==> config.mk <==
export PLATFORM = asap7
export DESIGN_NAME = deserialize_circuit
export DESIGN_NICKNAME = d
export VERILOG_FILES = /design/src/rtl/deserialize_circuit_pkg.sv /design/src/rtl/deserialize_circuit.sv
export SDC_FILE = /design/constraint.sdc
export NUM_CORES = 1
export LEC_CHECK = 0
export BUFFER_PORTS_ARGS = -buffer_cell BUFx2_ASAP7_75t_R
export CAP_MARGIN = 10
export CORE_ASPECT_RATIO = 1.75
export CORE_MARGIN = 1
export CORE_UTILIZATION = 40
export CORNER = BC
export DETAILED_ROUTE_END_ITERATION = 8
export HOLD_SLACK_MARGIN = 10.0
export PLACE_DENSITY = 0.69
export SLEW_MARGIN = 20
export SYNTH_ARGS = -nofsm -noshare
export SYNTH_HDL_FRONTEND = slang
export SYNTH_SLANG_ARGS = --single-unit
==> constraint.sdc <==
# times in ps, capacitances in fF
create_clock -name i_clk -period 160 [get_ports i_clk]
set_input_delay 16 -clock i_clk [delete_from_list [all_inputs] [get_ports i_clk]]
set_output_delay 16 -clock i_clk [all_outputs]
set_load 5 [all_outputs]
==> src/rtl/deserialize_circuit_pkg.sv <==
// +----------------------------------------------------------------------------+
// | deserialize_circuit_pkg : shared width helpers for the serializer pair     |
// | Rev 1.0                                                                    |
// +----------------------------------------------------------------------------+
`default_nettype none

package deserialize_circuit_pkg;

  function automatic int slice_width(input int data_width, input int divide_num);
    return data_width / divide_num;
  endfunction

  // Counter must be at least one bit wide even when a word is a single slice.
  function automatic int cnt_width(input int divide_num);
    return (divide_num <= 1) ? 1 : $clog2(divide_num);
  endfunction

  function automatic bit widths_ok(input int data_width, input int divide_num);
    return (divide_num >= 1) && ((data_width % divide_num) == 0);
  endfunction

endpackage

`default_nettype wire

==> src/rtl/deserialize_circuit.sv <==
// +----------------------------------------------------------------------------+
// | deserialize_circuit : gathers DIVIDE_NUM slices into one DATA_WIDTH word   |
// | Optional: DESERIALIZE_MSB_FIRST_EN places the first slice at the top.      |
// | Rev 1.0                                                                    |
// +----------------------------------------------------------------------------+
`default_nettype none

module deserialize_circuit
  import deserialize_circuit_pkg::*;
#(
  parameter int DATA_WIDTH = 128,
  parameter int DIVIDE_NUM = 4
) (
  input  logic                                               i_clk,
  input  logic                                               i_rst_n,
  input  logic                                               i_valid,
  input  logic                                               i_sof,
  input  logic [slice_width(DATA_WIDTH, DIVIDE_NUM)-1:0]     i_data,
  output logic [DATA_WIDTH-1:0]                              o_data,
  output logic                                               o_valid,
  output logic                                               o_err
);

  localparam int SLICE_W = slice_width(DATA_WIDTH, DIVIDE_NUM);
  localparam int CNT_W   = cnt_width(DIVIDE_NUM);
  localparam logic [CNT_W-1:0] LAST_IDX = CNT_W'(DIVIDE_NUM - 1);

  if (!widths_ok(DATA_WIDTH, DIVIDE_NUM)) begin : g_bad_params
    $error("deserialize_circuit: DIVIDE_NUM must be >= 1 and divide DATA_WIDTH");
  end

  logic [CNT_W-1:0]      cnt_q,   cnt_d;
  logic [DATA_WIDTH-1:0] coll_q,  coll_d;
  logic [DATA_WIDTH-1:0] data_q,  data_d;
  logic                  valid_q, valid_d;
  logic                  err_q,   err_d;
  logic [CNT_W-1:0]      idx;

  function automatic int slot_base(input int k);
`ifdef DESERIALIZE_MSB_FIRST_EN
    return (DIVIDE_NUM - 1 - k) * SLICE_W;
`else
    return k * SLICE_W;
`endif
  endfunction

  always_comb begin
    cnt_d   = cnt_q;
    coll_d  = coll_q;
    data_d  = data_q;
    valid_d = 1'b0;
    err_d   = 1'b0;
    idx     = i_sof ? '0 : cnt_q;
    if (i_valid) begin
      for (int k = 0; k < DIVIDE_NUM; k++) begin
        if (idx == CNT_W'(k)) begin
          coll_d[slot_base(k) +: SLICE_W] = i_data;
        end
      end
      err_d = i_sof && (cnt_q != '0);
      // Completed word is taken from coll_d so the final slice bypasses the register.
      if (idx == LAST_IDX) begin
        data_d  = coll_d;
        valid_d = 1'b1;
        cnt_d   = '0;
      end else begin
        cnt_d = idx + CNT_W'(1);
      end
    end
  end

  always_ff @(posedge i_clk) begin
    if (!i_rst_n) begin
      cnt_q   <= '0;
      coll_q  <= '0;
      data_q  <= '0;
      valid_q <= 1'b0;
      err_q   <= 1'b0;
    end else begin
      cnt_q   <= cnt_d;
      coll_q  <= coll_d;
      data_q  <= data_d;
      valid_q <= valid_d;
      err_q   <= err_d;
    end
  end

  assign o_data  = data_q;
  assign o_valid = valid_q;
  assign o_err   = err_q;

endmodule

`default_nettype wire

Word-level counts from Yosys, hierarchy flattened
Index checks and enable logic that the tools add are counted.
{"block": "op_classes", "addsub": 1, "eq_ne": 3, "n_mux": 7, "reduce_logical": 5}
{"cell": "$mux W32", "n": 4}
{"cell": "$eq A2 B2 Y1 const B", "n": 2}
{"cell": "$mux W2", "n": 2}
{"cell": "$reduce_and A2 Y1", "n": 2}
{"cell": "$add A2 B1 Y2 const B", "n": 1}
{"cell": "$eq A2 B1 Y1 const B", "n": 1}
{"cell": "$logic_not A2 Y1", "n": 1}
{"cell": "$reduce_bool A2 Y1", "n": 1}
{"cell": "$logic_and A1 B1 Y1", "n": 1}
{"cell": "$mux W1", "n": 1}
{"block": "totals", "reg_bits": 260, "out_inout_bits": 130}

Depth between registers and ports, before layout
Gate-level depths: netlist (run 1).
{"block": "depth", "ltp_word": 3, "depth_mapped": 6, "mapped_depth_nobuf": 3}

Worst setup path after synthesis (run 1)
No wires, ideal clock.
{"block": "synth_timing", "path_type": "reg-to-reg", "from": "register cnt_q[0]", "to": "register data_q[50], in the netlist o_data[50]", "setup_time_ps": 10.1, "arrival_time_ps": 160.7, "required_ps": 149.9, "path_slack_ps": -10.8, "path_stages_with_launch": 7, "path_buffers": 3, "synth_period_minus_slack_ps": 170.8, "cell_sequence": "DFFHQNx1 BUFx6f OR2x6 BUFx12f BUFx6f OR4x1 OA211x2"}
{"block": "synth_between", "elab_chain_len": 3}
{"item": "start, declared", "line_no": "deserialize_circuit.sv:32", "text": "logic [CNT_W-1:0] cnt_q, cnt_d;"}
{"item": "start signal, assigned", "line_no": "deserialize_circuit.sv:80", "text": "cnt_q <= cnt_d;"}
{"item": "$mux W2 (*)", "line_no": "deserialize_circuit.sv:53", "text": "idx = i_sof ? '0 : cnt_q;"}
{"item": "$eq A2 B1 Y1 or $eq A2 B2 Y1 (tied branches)", "line_no": "deserialize_circuit.sv:56, deserialize_circuit.sv:62"}
{"item": "$mux W32 or $reduce_and A2 Y1 (tied branches)"}
{"item": "end signal, assigned", "line_no": "deserialize_circuit.sv:82", "text": "data_q <= data_d;"}
{"item": "end, declared", "line_no": "deserialize_circuit.sv:34", "text": "logic [DATA_WIDTH-1:0] data_q, data_d;"}
Every way passes the cells marked *; elsewhere a longest branch is shown, timed or not.
A chain may end at the register's enable or synchronous reset.

Worst setup path in the final report (run 1)
{"block": "layout_timing", "from": "register cnt_q[1]", "to": "register data_q[43], in the netlist o_data[43]"}
Same word-level chain as after synthesis.

==> flow_summary.yaml, run 1 <==
clocking:
  cts_made_buffers: 13
  cts_tree: "done"
  clkTransAtPathRegs_ps: 17
  cts_buffer_depth: 3
  clk_latency_ps: 65
  cts_root_buf: "BUFx8"
  cts.sinks: 228
  ctsHtreeMaxLevel: 1
min_path:
  hold_path_class: "primary input to register"
route:
  drtIter0Drc: 253
  final_antenna_net_count: 0
  drt_first_pass_iters: 4
  vias_per_cell: 7.51
  totalWireLength_um: 4060
  drc: 0
  wire_per_inst_um: 2.50
  dr_total_vias: 12200
critical_path:
  arrival_ps: 227
  required_ps: 213
  end_kind: "register"
  critPathMaxFanout: 28
  worstSetupPathType: "register to register"
  worstSetupStartpointType: "register"
die:
  die_h_um: 27.9
  dieArea_um2: 470
  initial_core_util: 0.405
  fp.dieW_um: 16.8
  core_region_area_um2: 380
  rows: 95
  io_pins: 166
timing:
  finClkSkew_ps: 7.95
  setup_viol: 196
  tightest_slew_ps: 86.3
  hold_viol_final: 0
  rsz0062_at_grt: "true"
  setup_ws_ps: -14.7
  fin_crit_ps: 175
  relSlewSlack: 0.730
  fin_crit_sh: 1.09
  slew_violations: 0
  max_freq_mhz: 5730
logic_synthesis:
  synth_cell_type_count: 25
  syn-cell-area_um2: 154
  synth_area_per_cell_um2: 0.128
  synth_warnings: 1
  synth_nets: 1236
  synth_cells: 1200
  ys_ff_latch: 228
  synth-seq-area-share: 0.432
placement:
  dp_hpwl_um: 2730
  place_congestion: 0.573
  portBuffers: 165
  placed_cells: 1478
global_route:
  grtUsageTotal: 0.0984
  grt_pass1_wl_um: 5980
  grt_max_degree: 104
  grt_pass1_vias: 10800
  gr-total-overflow: 0
pwr:
  p_leak_nw: 132
  power.total_mw: 4.40
  ir_drop_mv: 13.3
  power.density_nw_per_um2: 23400
job:
  cap_viol_max_count: 0
cells_and_area:
  nets: 1465
  drive_above_1_share: 0.477
  final_cells: 1625
  antenna_cells: 0
  synthToLayoutAreaGrowth_pct: 22.0
status:
  run_status: "finished with violations"
  violations: "setup timing"
-- registers in the layout (all words and copies together) (netlist names) --
name and flops:
o_valid 1, o_err 1, o_data 128, cnt_q 2, coll_q 96
-- stage by stage --
stage / utilization / instance area [µm²] / setup WS (ps) / TNS (ps) / hold WS (ps)
2_1_floorplan: - / 154 / -10.5 / -505 / 31.2
3_3_place_gp: 0.446 / 169 / -8.81 / -762 / 44.1
3_5_place_dp: 0.446 / 169 / -10.2 / -971 / 44.0
4_1_cts: 0.486 / 185 / -6.34 / -259 / 11.3
5_1_grt: 0.495 / 188 / -13.8 / -1867 / 13.0
6_report: 0.495 / 188 / -14.7 / -1275 / 14.8
-- power by group --
| part | switching, mW | internal [mW] |
|---|---|---|
| Clock | 0.811 | 0.763 |
| Combinational | 0.328 | 0.272 |
| Sequential | 0.0234 | 2.20 |
| Total | 1.16 | 3.24 |
-- cell families after synthesis --
family	after synthesis	synth area share
flip-flops	228	0.432
AND/OR/NAND/NOR	266	0.177
buffers and inverters	382	0.142
AO/OA/AOI/OAI	324	0.249
-- final timing paths --
| check | startpoint | cells past startpoint | slack, ps | to |
|---|---|---|---|---|
| setup / recovery | cnt_q[1] | 4 | -15 | o_data[43] |
| hold reg to reg | coll_q[25] | 2 | 49 | coll_q[25] |
| setup reg to reg | cnt_q[1] | 4 | -15 | o_data[43] |
| hold / removal | i_sof | 4 | 15 | o_err |
-- cell usage after synthesis, drive strengths merged --
cell / count / area [µm²]
NOR2: 2 / 0.233
BUF: 151 / 11.7
AOI211: 1 / 0.175
AND4: 33 / 3.37
OR4: 33 / 3.37
AND2: 65 / 5.69
INV: 231 / 10.1
OR5: 64 / 7.46
OA31: 32 / 7.00
OA21: 64 / 6.53
AOI21: 32 / 3.73
AND3: 33 / 2.90
AND5: 32 / 3.73
DFFHQN: 228 / 66.5
NAND2: 3 / 0.262
OR2: 1 / 0.175
AO21: 65 / 5.69
OA211: 130 / 15.2
-- per-layer routing --
layer / vias to the layer above / part of all wire / wire [µm] / track usage
M1: 4621 / - / - / -
M2: 6693 / 0.35 / 1420 / 0.218
M3: 805 / 0.52 / 2130 / 0.216
M4: 86 / 0.10 / 420 / 0.0206
M5: 0 / 0.022 / 89 / 0.0195
M6: 0 / 0 / 0 / 0
M7: - / 0 / 0 / 0
-- cell type report --
type / instances / area, µm²
multi-input combinational: 591 / 65.8
timing repair buffer: 364 / 34.6
inverter: 231 / 10.2
tap: 190 / 5.54
fill: 1822 / 192
sequential: 228 / 66.5
clock inverter: 5 / 0.889
clock buffer: 16 / 4.20
-- cell usage in the layout, fill, tap and decap left out, types with 33 or more instances in the layout --
cell type  netlist  routed
AND2x2          65      65
DFFHQNx1       228     226
BUFx2          128     266
OA211x2        130     130
INVx1          230     229
OA21x2          64      64
OR5x1           64      64
OR4x1           33      33
BUFx6f           3      43
AO21x1          65      64
AND4x1          33      33
-- timing repair --
action / CTS / global route
pin swaps: 4 / 13
gates resized for setup: 25 / 40
hold endpoints to repair: 134 / 0
hold buffers: 102 / 0
setup endpoints to repair: 144 / 207
gates cloned: 7 / 9
setup buffers: 6 / 3
-- critical path: stages (launching register included) --
cell	delay, ps
DFFHQNx3	63
INVx3	14
AND3x4	31
BUFx12f	17
OA211x2	26
(Power assumes the default switching activity.)
==> inputs of run 2 (changes only) <==
Settings changed: PLACE_DENSITY 0.69 to 0.67.
Clock period 160 ps to 180 ps, I/O delays scaled along.
==> run 2 against run 1 <==
Hold slack worse by 4.1 ps. Wire length is 8.2% lower. Clock skew down 1.5 ps. Cell count decreased by 2.0%. Clock-buffer cell count grew 1. Utilization fell by 2.0 points. Die area unchanged. Clock power shrank 11%. Register-to-register slack better by 14 ps. Combinational power fell by 24%. The run still ends with setup timing unresolved. Highest routed layer unchanged. Largest power group unchanged. Cell area down 4.0%.
==> flow_summary.yaml, run 2 (synthesis gave the netlist of run 1 again) <==
cells_and_area:
  drive_above_1_share: 0.465
  synthToLayoutAreaGrowth_pct: 17.2
  final_cell_area_um2: 180
  nets: 1432
  largest_register_ffs: 128
  final_cells: 1592
  final_common_cell: "BUFx2"
  final_cell_mix: "BUFx2 (272), INVx1 (229), DFFHQNx1 (226), OA211x2 (130), AND2x2 (65)"
  regArea_um2: 66.5
  antenna_cells: 0
  multiInputGateArea_um2: 65.5
  fill_cells: 1876
timing:
  setup_ws_ps: -0.496
  finClkSkew_ps: 6.50
  fin_crit_ps: 180
  max_freq_mhz: 5540
  setup_tns_ps: -0.897
  rsz0062_at_grt: "false"
  slew_violations: 0
  hold_viol_final: 0
  fin_crit_sh: 1.00
  setup_viol: 3
  tightest_slew_ps: 85.7
  relSlewSlack: 0.732
critical_path:
  cp_common_cell: "BUFx6f"
  critPathSlowestCell: "DFFHQNx2"
  critPathMaxFanout: 36
  critPathBufInv: 2
  crit_family: "flip-flops"
  worstSetupStartpointType: "register"
  path_cells: "BUFx6f, BUFx6f, OR5x1, OA211x2"
  required_ps: 239
  worstSetupPathType: "register to register"
  end_kind: "register"
  slowest_delay_ps: 51
  arrival_ps: 240
status:
  violations: "setup timing"
  run_status: "finished with violations"
pwr:
  ir_drop_mv: 12.7
  p_leak_nw: 121
  power.total_mw: 3.82
  power.density_nw_per_um2: 21200
global_route:
  grtUsageTotal: 0.0924
  grt_pass1_vias: 10500
  gr-total-overflow: 0
  grt_pass1_wl_um: 5690
  grt_max_degree: 91
clocking:
  cts_buffer_depth: 3
  cts_made_buffers: 13
  clk_latency_ps: 63
  cts_tree: "done"
  ctsHtreeMaxLevel: 1
  cts.sinks: 228
  clkTransAtPathRegs_ps: 14
  cts_root_buf: "BUFx8"
route:
  drtIter0Drc: 345
  drt_first_pass_iters: 5
  final_antenna_net_count: 0
  wire_per_inst_um: 2.34
  totalWireLength_um: 3730
  dr_total_vias: 11600
  vias_per_cell: 7.27
  drc: 0
placement:
  place_congestion: 0.570
  placed_area_um2: 167
  placed_cells: 1461
  dp_hpwl_um: 2630
  portBuffers: 165
die:
  fp.dieW_um: 16.8
  rows: 95
  io_pins: 166
  die_h_um: 27.9
  initial_core_util: 0.405
  dieArea_um2: 470
  core_region_area_um2: 380
min_path:
  hold_path_class: "primary input to register"
job:
  cap_viol_max_count: 0
-- run 2: through the flow --
step / hold WS (ps) / utilization / setup slack, ps
finish: 10.8 / 0.475 / -0.496
detailed placement: 44.9 / 0.440 / 7.19
CTS: 10.0 / 0.473 / 5.16
floorplan: 33.2 / - / 9.18
global route: 10.0 / 0.475 / 0.0744
global placement: 45.3 / 0.440 / 7.24
-- run 2: layer usage --
metal  global-route usage  share of wire  vias up  routed length [µm]
M1                      -              -     4554                   -
M2                  0.209           0.36     6261                1360
M3                  0.197           0.51      676                1900
M4                 0.0220           0.10       86                 372
M5                 0.0188          0.027        0                 100
M6                      0              0        0                   0
M7                      0              0        -                   0
-- run 2: worst paths after layout --
path	from	endpoint	slack (ps)	cells after the start
setup / recovery	cnt_q[0]	o_data[15]	-0.5	4
hold / removal	i_data[14]	coll_q[14]	11	5
setup reg to reg	cnt_q[0]	o_data[15]	-0.5	4
hold reg to reg	coll_q[23]	coll_q[23]	49	2
-- run 2: layout make-up --
| cell class | instances | area share |
|---|---|---|
| tap | 190 | 0.0307 |
| clock buffer | 17 | 0.0243 |
| clock inverter | 4 | 0.00372 |
| multi-input combinational | 590 | 0.363 |
| inverter | 231 | 0.0563 |
| sequential | 228 | 0.369 |
| timing repair buffer | 332 | 0.152 |
-- run 2: power by group --
part / switching [mW] / internal [mW] / total [mW]
combinational: 0.270 / 0.183 / 0.453
sequential: 0.0193 / 1.96 / 1.97
clock: 0.697 / 0.701 / 1.40
total: 0.986 / 2.84 / 3.82
-- run 2: repair_timing --
item                       in CTS  in global routing
hold buffers                  105                  1
setup endpoints to repair       0                  3
hold endpoints to repair      131                  1
gates resized for setup         0                  1
setup buffers                   0                  4
-- run 2: worst min-delay path, delay by kind of cell --
family | cells | cell delay, ps
AOI/OAI and AO/OA | 1 | 16
and+or+nand+nor | 1 | 12
buffers and inverters | 3 | 38
==> inputs of run 3 (changes only) <==
--- a/config.mk
+++ b/config.mk
@@ -13,5 +13,5 @@
 export CORNER = BC
 export DETAILED_ROUTE_END_ITERATION = 8
-export HOLD_SLACK_MARGIN = 10.0
+export HOLD_SLACK_MARGIN = 5.0
 export PLACE_DENSITY = 0.67
 export SLEW_MARGIN = 20
==> constraint.sdc (replaced) <==
# times in ps, capacitances in fF
create_clock -name i_clk -period 180 [get_ports i_clk]
set_input_delay 9 -clock i_clk [delete_from_list [all_inputs] [get_ports i_clk]]
set_output_delay 9 -clock i_clk [all_outputs]
set_load 5 [all_outputs]
==> run 3 against run 2 <==
Cell area is 1.1% higher. Utilization is 0.55 points higher. Sequential power hardly changed. Largest power group unchanged. Critical path depth is 2 higher. The flow now finishes without violations. First-iteration DRC count is 30% lower. Setup slack better by 2.5 ps. Power is 1.8% higher.
==> flow_summary.yaml, run 3 (synthesis gave the netlist of run 1 again) <==
placement:
  dp_hpwl_um: 2700
  portBuffers: 165
  dp_slack_ps: 4.68
  place_congestion: 0.582
critical_path:
  r2r_cells: 6
  path_cells: "BUFx6f, AO21x2, BUFx6f, AND3x1, BUFx2, OA21x2"
  cp.depth: 6
  r2r_start: "cnt_q[0]"
  critPathMaxFanout: 20
  worstSetupPathType: "register to register"
  slowest_delay_ps: 47
  crit_family: "buffers and inverters"
  cp_common_cell: "BUFx6f"
  endpoint: "coll_q[9]"
  arrival_ps: 231
  rrSetupSlack_ps: 2
  critPathSlowestCell: "DFFHQNx2"
  reg2reg_to: "coll_q[9]"
  critPathBufInv: 3
  required_ps: 233
  crit_path_start: "cnt_q[0]"
  end_kind: "register"
  worstSetupStartpointType: "register"
route:
  drc: 0
  dr_wl_m4_um: 361
  drt-m2-wl_um: 1400
  drt_first_pass_iters: 4
  final_antenna_net_count: 0
  totalWireLength_um: 3790
  drtIter0Drc: 243
  dr_total_vias: 11800
  wl_m3_um: 1950
  wire_per_inst_um: 2.35
  vias_per_cell: 7.32
cells_and_area:
  fill_cells: 1881
  final_cell_mix: "BUFx2 (285), INVx1 (229), DFFHQNx1 (226), OA211x2 (130), AND2x2 (65)"
  final_core_util: 0.480
  largest_register_ffs: 128
  antenna_cells: 0
  nets: 1455
  drive_above_1_share: 0.474
  final_common_cell: "BUFx2"
  synthToLayoutAreaGrowth_pct: 18.5
global_route:
  grt_pass1_wl_um: 5730
  grt_pass1_vias: 10600
  grtUsageTotal: 0.0936
  gr-total-overflow: 0
  grt_max_degree: 88
pwr:
  power.density_nw_per_um2: 21400
  ir_drop_mv: 10.8
  p_leak_nw: 122
clocking:
  ctsHtreeMaxLevel: 1
  cts_buffer_depth: 3
  cts_root_buf: "BUFx8"
  cts.sinks: 228
  cts_tree: "done"
  clk_latency_ps: 64
  clkTransAtPathRegs_ps: 16
  cts_made_buffers: 13
timing:
  slew_violations: 0
  fin_crit_ps: 178
  max_freq_mhz: 5620
  fin_crit_sh: 0.989
  hold_viol_final: 0
  finClkSkew_ps: 6.64
  rsz0062_at_grt: "true"
  setup_ws_ps: 2.03
  tightest_slew_ps: 118
  setup_viol: 0
  relSlewSlack: 0.633
die:
  dieArea_um2: 470
  rows: 95
  io_pins: 166
  fp.dieW_um: 16.8
  initial_core_util: 0.405
  die_h_um: 27.9
  core_region_area_um2: 380
job:
  cap_viol_max_count: 0
min_path:
  hold_start: "i_valid"
  hold_path_class: "primary input to register"
status:
  run_status: "finished clean"
[run 3: changes by cell type in the layout (fill, tap and decap cells not counted), sizes merged]
cell     delta
BUF        +21
CKINVDC     +1
INV         +2
[run 3: layer usage]
metal | share of wire | track usage | up-vias
M2 | 0.37 | 0.211 | 6449
M4 | 0.095 | 0.0210 | 89
M5 | 0.022 | 0.0159 | 0
M7 | 0 | 0 | -
M6 | 0 | 0 | 0
M1 | - | - | 4601
M3 | 0.51 | 0.203 | 695
[run 3: worst min path at each step]
| stage | cells past startpoint | slack (ps) | endpoint |
|---|---|---|---|
| after detailed placement | 3 | 41 | o_data[97] |
| after global placement | 3 | 40 | coll_q[1] |
| final | 4 | 9 | o_err |
| after CTS | 4 | 6 | o_err |
| after global routing | 4 | 7 | o_err |
| after floorplan | 2 | 24 | coll_q[23] |
[run 3: metrics by stage]
stage               TNS (ps)  cell area [µm²]  total power, mW  hold WS, ps  std cells
floorplan                  0              154             2.37         24.2       1200
global placement           0              168             2.44         40.3       1470
detailed placement         0              168             2.45         41.0       1470
CTS                        0              182             3.90         5.77       1614
global route           -1.61              182             3.96         7.20       1616
finish                     0              182             3.89         8.54       1616
[run 3: cell type report]
| type | instances | area (µm²) | share of cell area |
|---|---|---|---|
| well taps | 190 | 5.54 | 0.0304 |
| flip-flops and latches | 228 | 66.5 | 0.365 |
| inverters | 231 | 10.1 | 0.0557 |
| clock inverters | 7 | 1.27 | 0.00696 |
| repair buffers | 355 | 29.0 | 0.159 |
| multi-input cells | 590 | 65.5 | 0.359 |
| clock buffers | 15 | 4.29 | 0.0235 |
[run 3: worst min-delay path, delay by kind of cell]
kind	cells	cell delay, ps
buffers and inverters	3	55
AND/OR/NAND/NOR	1	17
[run 3: report_power, final]
group          switching (mW)  internal (mW)  total (mW)
registers              0.0194           1.96        1.97
logic                   0.275          0.194       0.470
clock network           0.736          0.713        1.45
[run 3: repair_timing]
item / in CTS / in global routing
hold buffers: 122 / 0
endpoints found under the setup margin: 0 / 27
gates resized for setup: 0 / 3
endpoints found under the hold margin: 137 / 0
setup buffers: 0 / 2
